File: src/rtl/demux_pkg.sv
// demux_pkg: shared constants for the 64-bit stream demultiplexer.
// Channel select encodings, default geometry and counter width.
package demux_pkg;

    localparam int DEF_WIDTH = 64;
    localparam int DEF_DEPTH = 2;
    localparam int CNT_W     = 32;

    localparam logic SEL_A = 1'b0;
    localparam logic SEL_B = 1'b1;

endpackage

File: src/rtl/demux_fifo.sv
// demux_fifo: per-channel FIFO with registered full/empty flags.
// Head word is always presented on dout; push when full is ignored.
module demux_fifo #(
    parameter int WIDTH = 64,
    parameter int DEPTH = 2
) (
    input  logic             Clk,
    input  logic             Reset_n,
    input  logic             push,
    input  logic             pop,
    input  logic [WIDTH-1:0] din,
    output logic [WIDTH-1:0] dout,
    output logic             full,
    output logic             empty
);

    localparam int PW = (DEPTH > 1) ? $clog2(DEPTH) : 1;
    localparam int CW = $clog2(DEPTH + 1);
    localparam logic [CW-1:0] FULLV = CW'(DEPTH);

    logic [WIDTH-1:0] mem [DEPTH];
    logic [PW-1:0]    wptr;
    logic [PW-1:0]    rptr;
    logic [CW-1:0]    cnt;
    logic [CW-1:0]    cnt_nxt;
    logic             do_push;
    logic             do_pop;

    assign do_push = push & ~full;
    assign do_pop  = pop & ~empty;
    assign dout    = mem[rptr];

    // next occupancy: push and pop together leave it unchanged
    always_comb begin
        cnt_nxt = cnt;
        unique case ({do_push, do_pop})
            2'b10:   cnt_nxt = cnt + CW'(1);
            2'b01:   cnt_nxt = cnt - CW'(1);
            default: cnt_nxt = cnt;
        endcase
    end

    // storage, pointers and flags; reset drops all contents
    always_ff @(posedge Clk or negedge Reset_n) begin
        if (!Reset_n) begin
            for (int i = 0; i < DEPTH; i++) begin
                mem[i] <= '0;
            end
            wptr  <= '0;
            rptr  <= '0;
            cnt   <= '0;
            full  <= 1'b0;
            empty <= 1'b1;
        end else begin
            if (do_push) begin
                mem[wptr] <= din;
                wptr      <= wptr + PW'(1);
            end
            if (do_pop) begin
                rptr <= rptr + PW'(1);
            end
            cnt   <= cnt_nxt;
            full  <= (cnt_nxt == FULLV);
            empty <= (cnt_nxt == '0);
        end
    end

endmodule

File: src/rtl/demux_stream_64.sv
// demux_stream_64: steers one valid/ready stream into channels A/B.
// Optional accepted-word counters enabled by DEMUX_STATS_EN.
module demux_stream_64
    import demux_pkg::*;
#(
    parameter int WIDTH = DEF_WIDTH,
    parameter int DEPTH = DEF_DEPTH
) (
    input  logic             Clk,
    input  logic             Reset_n,
    input  logic [WIDTH-1:0] In_Data,
    input  logic             In_Select,
    input  logic             In_Valid,
    output logic             In_Ready,
    output logic [WIDTH-1:0] A_Data,
    output logic             A_Valid,
    input  logic             A_Ready,
    output logic [WIDTH-1:0] B_Data,
    output logic             B_Valid,
    input  logic             B_Ready
`ifdef DEMUX_STATS_EN
    ,
    output logic [CNT_W-1:0] Count_A,
    output logic [CNT_W-1:0] Count_B
`endif
);

    logic a_full;
    logic a_empty;
    logic b_full;
    logic b_empty;
    logic accept;
    logic a_push;
    logic b_push;
    logic a_pop;
    logic b_pop;

    assign In_Ready = (In_Select == SEL_B) ? ~b_full : ~a_full;
    assign accept   = In_Valid & In_Ready;
    assign a_push   = accept & (In_Select == SEL_A);
    assign b_push   = accept & (In_Select == SEL_B);
    assign A_Valid  = ~a_empty;
    assign B_Valid  = ~b_empty;
    assign a_pop    = A_Valid & A_Ready;
    assign b_pop    = B_Valid & B_Ready;

    demux_fifo #(
        .WIDTH (WIDTH),
        .DEPTH (DEPTH)
    ) u_fifo_a (
        .Clk     (Clk),
        .Reset_n (Reset_n),
        .push    (a_push),
        .pop     (a_pop),
        .din     (In_Data),
        .dout    (A_Data),
        .full    (a_full),
        .empty   (a_empty)
    );

    demux_fifo #(
        .WIDTH (WIDTH),
        .DEPTH (DEPTH)
    ) u_fifo_b (
        .Clk     (Clk),
        .Reset_n (Reset_n),
        .push    (b_push),
        .pop     (b_pop),
        .din     (In_Data),
        .dout    (B_Data),
        .full    (b_full),
        .empty   (b_empty)
    );

`ifdef DEMUX_STATS_EN
    logic [CNT_W-1:0] cnt_a;
    logic [CNT_W-1:0] cnt_b;

    assign Count_A = cnt_a;
    assign Count_B = cnt_b;

    // count accepted words per channel, wrapping at the top
    always_ff @(posedge Clk or negedge Reset_n) begin
        if (!Reset_n) begin
            cnt_a <= '0;
            cnt_b <= '0;
        end else begin
            if (a_push) cnt_a <= cnt_a + CNT_W'(1);
            if (b_push) cnt_b <= cnt_b + CNT_W'(1);
        end
    end
`endif

endmodule
File: config.mk
export PLATFORM = ihp-sg13g2
export DESIGN_NAME = demux_stream_64
export DESIGN_NICKNAME = d
export VERILOG_FILES = /design/src/rtl/demux_pkg.sv /design/src/rtl/demux_fifo.sv /design/src/rtl/demux_stream_64.sv
export SDC_FILE = /design/constraint.sdc
export NUM_CORES = 1
export LEC_CHECK = 0
export ABC_AREA = 1
export BUFFER_PORTS_ARGS = -buffer_cell sg13g2_buf_2
export CORE_MARGIN = 17
export CORE_UTILIZATION = 55
export CTS_BUF_LIST = sg13g2_buf_4 sg13g2_buf_8 sg13g2_buf_16
export DETAILED_ROUTE_END_ITERATION = 7
export PLACE_DENSITY_LB_ADDON = 0.1
export SYNTH_ARGS = -nofsm -noshare
export SYNTH_HDL_FRONTEND = slang
export SYNTH_HIERARCHICAL = 1
export SYNTH_SLANG_ARGS = --single-unit
File: constraint.sdc
create_clock -name Clk -period 2.9 [get_ports Clk]
set_input_delay 0 -clock Clk [delete_from_list [all_inputs] [get_ports Clk]]
set_output_delay 0 -clock Clk [all_outputs]
set_load 0.01 [all_outputs]
==> impl_metrics.prom, run 1 <==
# TYPE chip_impl_metric gauge
chip_impl_info{name="result_of_the_run",value="finished, final reports clean"} 1
chip_impl_metric{name="die_w",unit="um"} 237
chip_impl_metric{name="depth_of_the_worst_hold_timing_path",unit=""} 5
chip_impl_metric{name="final.hold.worst_slack",unit="ps"} 39.1
chip_impl_info{name="critPathTopFamily",value="buffers and inverters"} 1
chip_impl_metric{name="finish.net_count",unit=""} 1633
chip_impl_metric{name="mappedNetlistNets",unit=""} 1245
chip_impl_metric{name="num_antenna_cells",unit=""} 0
chip_impl_metric{name="slew_viol_final",unit=""} 0
chip_impl_metric{name="layout-area-overhead-vs-synth",unit="%"} 19.2
chip_impl_metric{name="stdcell_count",unit=""} 1568
chip_impl_metric{name="vias",unit=""} 9000
chip_impl_metric{name="post_route_cells_drive_above_1_share",unit="%"} 17.2
chip_impl_metric{name="place.gp.congestion",unit=""} 0.527
chip_impl_metric{name="place_inst",unit=""} 1452
chip_impl_metric{name="worst_skew_pair_later_pin_latency",unit="ps"} 300
chip_impl_info{name="cts_tree",value="built"} 1
chip_impl_metric{name="final_util",unit="%"} 66.5
chip_impl_metric{name="layout_worst_path_cycle_share",unit="%"} 55.9
chip_impl_info{name="worst_hold_path_type",value="primary input to flop"} 1
chip_impl_metric{name="grt_antenna_before_repair",unit=""} 0
chip_impl_info{name="synth_area_leader_cell",value="dfrbpq_1"} 1
chip_impl_metric{name="post-place-ws",unit="ps"} 1390
chip_impl_metric{name="postCtsSetupBuffers",unit=""} 0
chip_impl_metric{name="placed_cell_area",unit="um^2"} 23800
chip_impl_metric{name="globalRoutemetal3Util",unit="%"} 16.0
chip_impl_metric{name="fmax",unit="MHz"} 617
chip_impl_info{name="final_cell_mix",value="nand2_1, dfrbpq_1, o21ai_1"} 1
chip_impl_metric{name="use_metal2",unit="%"} 22.7
chip_impl_metric{name="post-synth-top-area-fraction",unit="%"} 58.1
chip_impl_metric{name="cts_num_sinks",unit=""} 268
chip_impl_metric{name="vdd.ir_drop.worst",unit="uV"} 26000
chip_impl_metric{name="drtPass1Iterations",unit=""} 4
chip_impl_info{name="top_usage_layer",value="Metal2"} 1
chip_impl_metric{name="totalNegativeSetupSlack",unit="ps"} 0
chip_impl_metric{name="detail_route.vias_per_cell",unit=""} 5.74
chip_impl_metric{name="synth.ff_latch_count",unit=""} 268
chip_impl_metric{name="synth.lib_cells_used.distinct",unit=""} 20
chip_impl_info{name="path_cells",value="buf_1 -> buf_2 -> buf_1 -> mux2_1 -> buf_2"} 1
chip_impl_metric{name="drt-metal2-wl",unit="um"} 21700
chip_impl_metric{name="holdBufCountCts",unit=""} 66
chip_impl_metric{name="grt_usage",unit="%"} 9.51
chip_impl_metric{name="timing.critical_path.buf_inv",unit=""} 4
chip_impl_metric{name="grt_overflow_total",unit=""} 0
chip_impl_metric{name="final_area",unit="um^2"} 26900
chip_impl_metric{name="tapCellCount",unit=""} 0
chip_impl_metric{name="power.leakage",unit="nW"} 1060
chip_impl_metric{name="clock-skew-final",unit="ps"} 8.31
chip_impl_metric{name="clkSlewWorstSetupHoldPaths",unit="ps"} 30
chip_impl_metric{name="cts_max_level",unit=""} 3
chip_impl_metric{name="drtAntennaViolNets",unit=""} 0
chip_impl_info{name="end_kind",value="output port"} 1
chip_impl_metric{name="synth-warning-count",unit=""} 5
chip_impl_metric{name="layout_setup_ws",unit="ps"} 1280
chip_impl_metric{name="num_rows",unit=""} 53
chip_impl_metric{name="initial_core_utilization",unit="%"} 55.8
chip_impl_metric{name="dp.final_hpwl",unit="um"} 31400
chip_impl_metric{name="rr_worst_depth",unit=""} 11
chip_impl_metric{name="period_minus_slack",unit="ps"} 1620
chip_impl_metric{name="ctsResizeCount",unit=""} 0
chip_impl_metric{name="fanout_violations",unit=""} 0
chip_impl_metric{name="dieArea",unit="um^2"} 56000
chip_impl_metric{name="ctsLongestPathBuffers",unit=""} 3
chip_impl_info{name="layout.cells.most_common",value="nand2_1"} 1
chip_impl_metric{name="max-cap-violations",unit=""} 0
chip_impl_metric{name="number_of_global_route_vias_before_repair",unit=""} 9745
chip_impl_metric{name="worst-r2r-setup-slack",unit="ps"} 1380
chip_impl_metric{name="pin_count",unit=""} 201
chip_impl_info{name="timing.critical_path.from_type",value="flop"} 1
chip_impl_metric{name="timing.critical_path.fanout_max",unit=""} 8
chip_impl_info{name="synth_area_leaders",value="dfrbpq_1, mux2_1, o21ai_1, nand2_1, buf_16"} 1
chip_impl_metric{name="drt_drc_violations_left",unit=""} 0
chip_impl_metric{name="syn-cell-area",unit="um^2"} 22600
chip_impl_info{name="clock-root-buffer",value="buf_8"} 1
chip_impl_info{name="min-delay-start",value="In_Select"} 1
chip_impl_metric{name="drt-initial-drc-count",unit=""} 431
chip_impl_metric{name="max-slew-margin-rel",unit="%"} 89.7
chip_impl_info{name="rsz0062_at_grt",value="false"} 1
chip_impl_metric{name="grt_first_pass_wirelength",unit="um"} 63600
chip_impl_metric{name="powerDensity",unit="nW/um^2"} 576
chip_impl_info{name="cpMaxStageDelayCell",value="dfrbpq_1"} 1
chip_impl_metric{name="design.core.area",unit="um^2"} 40500
chip_impl_metric{name="report.final.hold_viol_count",unit=""} 0
chip_impl_metric{name="wl_per_cell",unit="um"} 26.1
chip_impl_metric{name="report.final.setup_viol",unit=""} 0
chip_impl_metric{name="metal4_use_gr",unit="%"} 0
chip_impl_metric{name="worst-endpoint-arrival",unit="ps"} 1620
chip_impl_metric{name="grt_start_max_net_pins",unit=""} 9
chip_impl_metric{name="synth-seq-area-share",unit="%"} 58.1
chip_impl_info{name="holdPathEnd",value="u_fifo_a/wptr"} 1
chip_impl_metric{name="metal4_length",unit="um"} 362
chip_impl_metric{name="power.total",unit="mW"} 15.5
chip_impl_metric{name="postSynthCellCount",unit=""} 1175
chip_impl_metric{name="critical_path.max_stage_delay",unit="ps"} 320
chip_impl_metric{name="worst-endpoint-required",unit="ps"} 2900
chip_impl_metric{name="tritoncts.num_buffers",unit=""} 43
chip_impl_metric{name="synth.avg_cell_area",unit="um^2"} 19.2
chip_impl_metric{name="detailroute.wirelength.metal3",unit="um"} 18800
chip_impl_metric{name="io_buffer_count",unit=""} 200
chip_impl_metric{name="die-height",unit="um"} 237
chip_impl_info{name="r2r_end",value="u_fifo_b/mem[56]"} 1
chip_impl_info{name="crit-reg2reg-launch",value="u_fifo_b/full"} 1
chip_impl_info{name="timing.setup.critical_path_class",value="flop to output port"} 1
chip_impl_metric{name="tightest_slew",unit="ps"} 259
chip_impl_metric{name="drt_wl_total",unit="um"} 40900
==> where the power goes <==
group | internal [mW] | switching, mW
logic | 2.10 | 2.03
registers | 7.45 | 0.598
clock network | 2.23 | 1.08
==> layout make-up <==
class / count / area [um^2]
Clock buffer: 49 / 2030
Clock inverter: 1 / 10.9
Fill cell: 1913 / 13600
Inverter: 148 / 822
Multi-Input combinational cell: 687 / 6950
Sequential cell: 268 / 13100
Timing Repair Buffer: 415 / 3980
==> registers in the layout, summed over array words and instances, names as in the netlist <==
signal / cells
u_fifo_a/mem: 128
u_fifo_b/cnt: 2
u_fifo_b/empty: 1
u_fifo_a/cnt: 2
u_fifo_b/rptr: 1
u_fifo_a/wptr: 1
u_fifo_b/wptr: 1
u_fifo_b/mem: 128
u_fifo_a/empty: 1
u_fifo_b/full: 1
u_fifo_a/full: 1
u_fifo_a/rptr: 1
==> worst register-to-register path, delay by kind of cell, from the launching register on <==
family	cells	stage delay, ps
DFF	1	210
AOI/OAI and AO/OA	1	110
and+or+nand+nor	4	340
buffers and inverters	6	730
==> synth_stat cells (all sizes together) <==
master    n
nor2      3
nor3      1
o21ai   256
nand2   285
nor2b     4
mux2    128
inv     148
dfrbpq  268
buf      72
xnor2     4
nand3     2
nand2b    4
==> per-layer routing <==
layer	vias up	share of wire, %
Metal1	4793	-
Metal2	4130	53
Metal3	75	46
Metal4	2	0.89
Metal5	-	0.015
==> how the worst max path moves through the flow <==
stage                              to  slack [ps]  depth (start not counted)          start
floorplan           u_fifo_a/mem[100]        1930                          8  u_fifo_a/full
global placement     u_fifo_a/mem[60]        1440                          9  u_fifo_a/full
detailed placement   u_fifo_b/mem[56]        1390                         11  u_fifo_b/full
CTS                        B_Data[57]        1230                          5  u_fifo_b/rptr
global route               B_Data[58]        1140                          5  u_fifo_b/rptr
finish                      A_Data[8]        1280                          5  u_fifo_a/rptr
==> logic make-up after synthesis <==
group / count (synthesis) / share of synthesized area, %
AO/OA/AOI/OAI: 256 / 10.3
XOR/XNOR: 4 / 0.257
buffers and inverters: 220 / 11.1
flip-flops: 268 / 58.1
multiplexers: 128 / 10.3
AND/OR/NAND/NOR: 299 / 9.94
Power figures use the tool's default switching activity.
==> run 2, diff against run 1 <==
CORE_UTILIZATION = 51   (was 55)
clock period = 1.48 ns   (was 2.9 ns; I/O delays follow)
==> impl_metrics.prom, run 2 (synthesis gave the netlist of run 1 again) <==
# TYPE chip_impl_metric gauge
chip_impl_info{name="result_of_the_run",value="finished, final reports clean"} 1
chip_impl_metric{name="drtAntennaViolNets",unit=""} 0
chip_impl_metric{name="grt_first_pass_wirelength",unit="um"} 64000
chip_impl_info{name="r2r_end",value="u_fifo_b/mem[80]"} 1
chip_impl_metric{name="drt_drc_violations_left",unit=""} 0
chip_impl_metric{name="layout-area-overhead-vs-synth",unit="%"} 20.6
chip_impl_metric{name="ctsLongestPathBuffers",unit=""} 3
chip_impl_metric{name="max-cap-violations",unit=""} 0
chip_impl_metric{name="totalNegativeSetupSlack",unit="ps"} 0
chip_impl_metric{name="report.final.hold_viol_count",unit=""} 0
chip_impl_metric{name="num_antenna_cells",unit=""} 0
chip_impl_info{name="cts_tree",value="built"} 1
chip_impl_metric{name="report.final.setup_viol",unit=""} 0
chip_impl_metric{name="slew_viol_final",unit=""} 0
chip_impl_metric{name="number_of_global_route_vias_before_repair",unit=""} 9712
chip_impl_metric{name="design.core.area",unit="um^2"} 43600
chip_impl_metric{name="worst-endpoint-arrival",unit="ps"} 1330
chip_impl_metric{name="clkSlewWorstSetupHoldPaths",unit="ps"} 30
chip_impl_info{name="crit-reg2reg-launch",value="u_fifo_b/full"} 1
chip_impl_metric{name="area_of_the_multi_input_gates",unit="um^2"} 6950
chip_impl_metric{name="drt_wl_total",unit="um"} 41200
chip_impl_metric{name="place.gp.congestion",unit=""} 0.521
chip_impl_metric{name="post_route_cells_drive_above_1_share",unit="%"} 18.7
chip_impl_metric{name="vdd.ir_drop.worst",unit="uV"} 19600
chip_impl_metric{name="fmax",unit="MHz"} 752
chip_impl_metric{name="worst_skew_pair_later_pin_latency",unit="ps"} 300
chip_impl_info{name="end_kind",value="output port"} 1
chip_impl_info{name="holdPathEnd",value="u_fifo_a/wptr"} 1
chip_impl_metric{name="clock-skew-final",unit="ps"} 7.64
chip_impl_metric{name="wl_per_cell",unit="um"} 25.8
chip_impl_metric{name="grt_usage",unit="%"} 9.01
chip_impl_info{name="clock-root-buffer",value="buf_8"} 1
chip_impl_info{name="largest_registers",value="u_fifo_a/mem x128, u_fifo_b/mem x128"} 1
chip_impl_metric{name="timing.critical_path.fanout_max",unit=""} 7
chip_impl_info{name="min-delay-start",value="In_Select"} 1
chip_impl_metric{name="initial_core_utilization",unit="%"} 51.8
chip_impl_info{name="timing.critical_path.from_type",value="flop"} 1
chip_impl_info{name="final_cell_mix",value="nand2_1, dfrbpq_1, o21ai_1"} 1
chip_impl_info{name="timing.setup.critical_path_class",value="flop to output port"} 1
chip_impl_metric{name="power.total",unit="mW"} 30.4
chip_impl_metric{name="worst-r2r-setup-slack",unit="ps"} 210
chip_impl_metric{name="num_rows",unit=""} 55
chip_impl_info{name="rsz0062_at_grt",value="false"} 1
chip_impl_metric{name="tapCellCount",unit=""} 0
chip_impl_metric{name="grt_start_max_net_pins",unit=""} 9
chip_impl_metric{name="tritoncts.num_buffers",unit=""} 43
chip_impl_metric{name="detail_route.vias_per_cell",unit=""} 5.69
chip_impl_info{name="layout.cells.most_common",value="nand2_1"} 1
chip_impl_metric{name="die-height",unit="um"} 244
chip_impl_metric{name="die_w",unit="um"} 244
chip_impl_metric{name="seqCellArea",unit="um^2"} 13100
chip_impl_metric{name="period_minus_slack",unit="ps"} 1330
chip_impl_metric{name="metal4_length",unit="um"} 437
chip_impl_metric{name="ctsResizeCount",unit=""} 0
chip_impl_metric{name="max-slew-margin-rel",unit="%"} 89.2
chip_impl_metric{name="vias",unit=""} 9071
chip_impl_metric{name="tightest_slew",unit="ps"} 270
chip_impl_metric{name="worst-endpoint-required",unit="ps"} 1480
chip_impl_metric{name="pin_count",unit=""} 201
chip_impl_metric{name="powerDensity",unit="nW/um^2"} 1120
chip_impl_metric{name="grt_antenna_before_repair",unit=""} 0
chip_impl_metric{name="dieArea",unit="um^2"} 59700
chip_impl_info{name="worst_hold_path_type",value="primary input to flop"} 1
chip_impl_metric{name="dp.final_hpwl",unit="um"} 31300
chip_impl_metric{name="depth_of_the_worst_hold_timing_path",unit=""} 5
chip_impl_metric{name="drt-initial-drc-count",unit=""} 392
chip_impl_metric{name="drt-metal2-wl",unit="um"} 21600
chip_impl_metric{name="layout_worst_path_cycle_share",unit="%"} 89.8
chip_impl_metric{name="grt_overflow_total",unit=""} 0
chip_impl_metric{name="fanout_violations",unit=""} 0
chip_impl_metric{name="finish.net_count",unit=""} 1658
chip_impl_metric{name="cts_num_sinks",unit=""} 268
chip_impl_metric{name="power.leakage",unit="nW"} 1220
chip_impl_metric{name="number_of_fillers_in_the_final_layout",unit=""} 2217
chip_impl_metric{name="detailroute.wirelength.metal3",unit="um"} 19100
chip_impl_metric{name="drtPass1Iterations",unit=""} 4
chip_impl_metric{name="io_buffer_count",unit=""} 200
chip_impl_metric{name="cts_max_level",unit=""} 3
chip_impl_metric{name="rr_worst_depth",unit=""} 9
run 2: changes by cell type in the layout (fill, tap and decap cells not counted), sizes merged:
| cell | change |
|---|---|
| buf | +25 |
run 2: area by class of cell:
class                   instances  area share (%)
clock buffers                  49            7.44
clock inverters                 1          0.0400
inverters                     148            3.02
flip-flops and latches        268            48.2
multi-input cells             687            25.5
repair buffers                440            15.8
run 2: worst max path at each step:
| stage | slack, ps | to | start | cells past startpoint |
|---|---|---|---|---|
| after detailed placement | 120 | u_fifo_a/mem[123] | u_fifo_a/full | 8 |
| after floorplan | 510 | u_fifo_a/mem[100] | u_fifo_a/full | 8 |
| after global placement | 180 | u_fifo_a/mem[122] | u_fifo_a/full | 8 |
| final | 150 | B_Data[54] | u_fifo_b/rptr | 4 |
| after global routing | 40 | B_Data[52] | u_fifo_b/rptr | 4 |
| after CTS | 100 | u_fifo_a/mem[102] | u_fifo_a/full | 7 |
run 2: worst max-delay path, stage by stage (launching register included):
cell,delay (ps)
dfrbpq_1,290
buf_2,200
buf_1,200
mux2_1,230
buf_2,100
run 2: through the flow:
step,worst slack (ps),cell area (um^2),hold WS (ps),std cells,util (%)
6_report,151,27200,29.8,1593,62.5
5_1_grt,40.3,27200,31.7,1593,62.5
4_1_cts,95.8,27200,12.7,1590,62.4
3_5_place_dp,116,24100,202,1474,55.2
3_3_place_gp,175,24100,202,1474,55.2
2_1_floorplan,510,22600,97.0,1175,-
run 2: where the power goes:
group / switching (mW) / internal (mW) / total, mW
combinational: 3.93 / 4.23 / 8.16
sequential: 1.16 / 14.6 / 15.8
clock: 2.14 / 4.36 / 6.50
total: 7.23 / 23.2 / 30.4
run 2: timing repair:
item / CTS / global route
setup endpoints to repair: 0 / 6
hold buffers: 66 / 0
setup buffers: 0 / 3
hold endpoints to repair: 258 / 0
run 2: routing by layer:
metal	track usage (%)	part of all wire, %	up-vias
Metal1	-	-	4847
Metal2	21.5	53	4147
Metal3	15.1	46	77
Metal4	0	1.1	0
Metal5	0	0	-
==> run 3, diff against run 2 <==
SETUP_SLACK_MARGIN = 0.2   (was unset)
==> impl_metrics.prom, run 3 (synthesis gave the netlist of run 1 again) <==
# TYPE chip_impl_metric gauge
chip_impl_metric{name="grt_overflow_total",unit=""} 0
chip_impl_metric{name="report.final.setup_viol",unit=""} 0
chip_impl_metric{name="grt_antenna_before_repair",unit=""} 0
chip_impl_info{name="worstSetupEndpoint",value="u_fifo_b/mem[61]"} 1
chip_impl_metric{name="timing.critical_path.fanout_max",unit=""} 7
chip_impl_metric{name="final_area",unit="um^2"} 27400
chip_impl_metric{name="wl_per_cell",unit="um"} 25.9
chip_impl_metric{name="report.final.hold_viol_count",unit=""} 0
chip_impl_metric{name="finish.net_count",unit=""} 1666
chip_impl_metric{name="max-slew-margin-rel",unit="%"} 89.1
chip_impl_metric{name="initial_core_utilization",unit="%"} 51.8
chip_impl_metric{name="fanout_violations",unit=""} 0
chip_impl_info{name="worst_setup_path_startpoint",value="u_fifo_b/full"} 1
chip_impl_metric{name="metal4_length",unit="um"} 442
chip_impl_metric{name="worst-endpoint-required",unit="ps"} 1650
chip_impl_metric{name="die_w",unit="um"} 244
chip_impl_info{name="worst_hold_path_type",value="primary input to flop"} 1
chip_impl_metric{name="tritoncts.num_buffers",unit=""} 43
chip_impl_metric{name="vias",unit=""} 9108
chip_impl_metric{name="final_util",unit="%"} 62.9
chip_impl_metric{name="rr_worst_depth",unit=""} 10
chip_impl_metric{name="ctsLongestPathBuffers",unit=""} 3
chip_impl_metric{name="dieArea",unit="um^2"} 59700
chip_impl_metric{name="io_buffer_count",unit=""} 200
chip_impl_info{name="final_cell_mix",value="nand2_1, dfrbpq_1, o21ai_1"} 1
chip_impl_metric{name="slew_viol_final",unit=""} 0
chip_impl_metric{name="grt_first_pass_wirelength",unit="um"} 64200
chip_impl_metric{name="drtAntennaViolNets",unit=""} 0
chip_impl_info{name="result_of_the_run",value="finished, final reports clean"} 1
chip_impl_metric{name="drt_wl_total",unit="um"} 41400
chip_impl_metric{name="cts_num_sinks",unit=""} 268
chip_impl_metric{name="vdd.ir_drop.worst",unit="uV"} 19600
chip_impl_metric{name="clkSlewWorstSetupHoldPaths",unit="ps"} 30
chip_impl_metric{name="pin_count",unit=""} 201
chip_impl_metric{name="tapCellCount",unit=""} 0
chip_impl_metric{name="powerDensity",unit="nW/um^2"} 1110
chip_impl_metric{name="layout_worst_path_cycle_share",unit="%"} 80.7
chip_impl_metric{name="totalNegativeSetupSlack",unit="ps"} 0
chip_impl_metric{name="worst-r2r-setup-slack",unit="ps"} 290
chip_impl_metric{name="detail_route.vias_per_cell",unit=""} 5.69
chip_impl_info{name="end_kind",value="flop"} 1
chip_impl_metric{name="placed_cell_area",unit="um^2"} 24100
chip_impl_metric{name="grt_start_max_net_pins",unit=""} 9
chip_impl_metric{name="fmax",unit="MHz"} 837
chip_impl_metric{name="drt-initial-drc-count",unit=""} 412
chip_impl_metric{name="final.hold.worst_slack",unit="ps"} 65.4
chip_impl_info{name="clock-root-buffer",value="buf_8"} 1
chip_impl_metric{name="drt-metal2-wl",unit="um"} 21800
chip_impl_info{name="r2r_end",value="u_fifo_b/mem[61]"} 1
chip_impl_metric{name="detailroute.wirelength.metal3",unit="um"} 19100
chip_impl_metric{name="max-cap-violations",unit=""} 0
chip_impl_metric{name="worst-endpoint-arrival",unit="ps"} 1360
chip_impl_metric{name="die-height",unit="um"} 244
chip_impl_metric{name="layout-area-overhead-vs-synth",unit="%"} 21.4
chip_impl_metric{name="drtPass1Iterations",unit=""} 4
chip_impl_info{name="timing.setup.critical_path_class",value="flop to flop"} 1
chip_impl_metric{name="cts_max_level",unit=""} 3
chip_impl_metric{name="power.total",unit="mW"} 30.5
chip_impl_info{name="timing.critical_path.from_type",value="flop"} 1
chip_impl_metric{name="num_antenna_cells",unit=""} 0
chip_impl_info{name="largest_registers",value="u_fifo_a/mem x128, u_fifo_b/mem x128"} 1
chip_impl_info{name="cts_tree",value="built"} 1
chip_impl_metric{name="dp.final_hpwl",unit="um"} 31300
chip_impl_info{name="top_layer_used",value="Metal4"} 1
chip_impl_info{name="layout.cells.most_common",value="nand2_1"} 1
chip_impl_metric{name="place.gp.congestion",unit=""} 0.521
chip_impl_info{name="crit-reg2reg-launch",value="u_fifo_b/full"} 1
chip_impl_metric{name="tightest_slew",unit="ps"} 273
chip_impl_metric{name="post_route_cells_drive_above_1_share",unit="%"} 21.0
chip_impl_metric{name="worst_skew_pair_later_pin_latency",unit="ps"} 300
chip_impl_metric{name="period_minus_slack",unit="ps"} 1190
chip_impl_metric{name="grt_usage",unit="%"} 9.04
chip_impl_info{name="rsz0062_at_grt",value="true"} 1
chip_impl_metric{name="power.leakage",unit="nW"} 1210
chip_impl_metric{name="num_rows",unit=""} 55
chip_impl_metric{name="number_of_global_route_vias_before_repair",unit=""} 9743
chip_impl_metric{name="clock-skew-final",unit="ps"} 6.10
chip_impl_metric{name="drt_drc_violations_left",unit=""} 0
chip_impl_metric{name="design.core.area",unit="um^2"} 43600
-- run 3: changes by cell type in the layout (fill, tap and decap cells not counted) --
cell | before | now
buf_1 | 144 | 117
buf_2 | 220 | 246
buf_4 | 6 | 15
dfrbpq_1 | 268 | 265
dfrbpq_2 | 0 | 3
-- run 3: worst max-delay path, stage by stage (launching register included) --
cell	delay, ps
dfrbpq_1	210
inv_4	30
nand2_2	50
nor2_2	70
inv_2	40
nor2_2	100
nand2_2	90
buf_1	100
buf_1	120
buf_1	150
o21ai_1	100
-- run 3: area by class of cell --
type	instances	area (um^2)
clock buffer	49	2030
clock inverter	1	10.9
timing repair buffer	448	4470
inverter	148	822
sequential	268	13100
fill	2205	16200
multi-input combinational	687	6950
-- run 3: routing by layer --
layer	up-vias	global-route usage (%)
Metal3	82	15.1
Metal5	-	0
Metal1	4860	-
Metal2	4166	21.7
Metal4	0	0
-- run 3: timing repair --
action / 4_1_cts / 5_1_grt
setup buffers: 9 / 2
pin swaps: 1 / 3
hold buffers: 66 / 0
hold endpoints to repair: 258 / 0
endpoints found under the setup margin: 93 / 187
resized for setup: 5 / 36
-- run 3: worst min path at each step --
stage / startpoint / to / slack, ps / cells past startpoint
floorplan: Reset_n / u_fifo_a/cnt[0] / 100 / 0
global placement: In_Data[18] / u_fifo_b/mem[18] / 200 / 3
detailed placement: In_Data[18] / u_fifo_b/mem[82] / 200 / 3
CTS: In_Select / u_fifo_a/wptr / 10 / 5
global route: In_Select / u_fifo_b/wptr / 70 / 6
finish: In_Select / u_fifo_b/wptr / 70 / 6
-- run 3: through the flow --
stage	setup slack [ps]	std cells
final	286	1601
after global routing	163	1601
after CTS	201	1599
after detailed placement	116	1474
after global placement	175	1474
after floorplan	510	1175
-- run 3: power breakdown --
| part | total (mW) | internal, mW | switching (mW) |
|---|---|---|---|
| registers | 15.8 | 14.6 | 1.17 |
| logic | 8.26 | 4.31 | 3.95 |
| clock network | 6.50 | 4.36 | 2.13 |
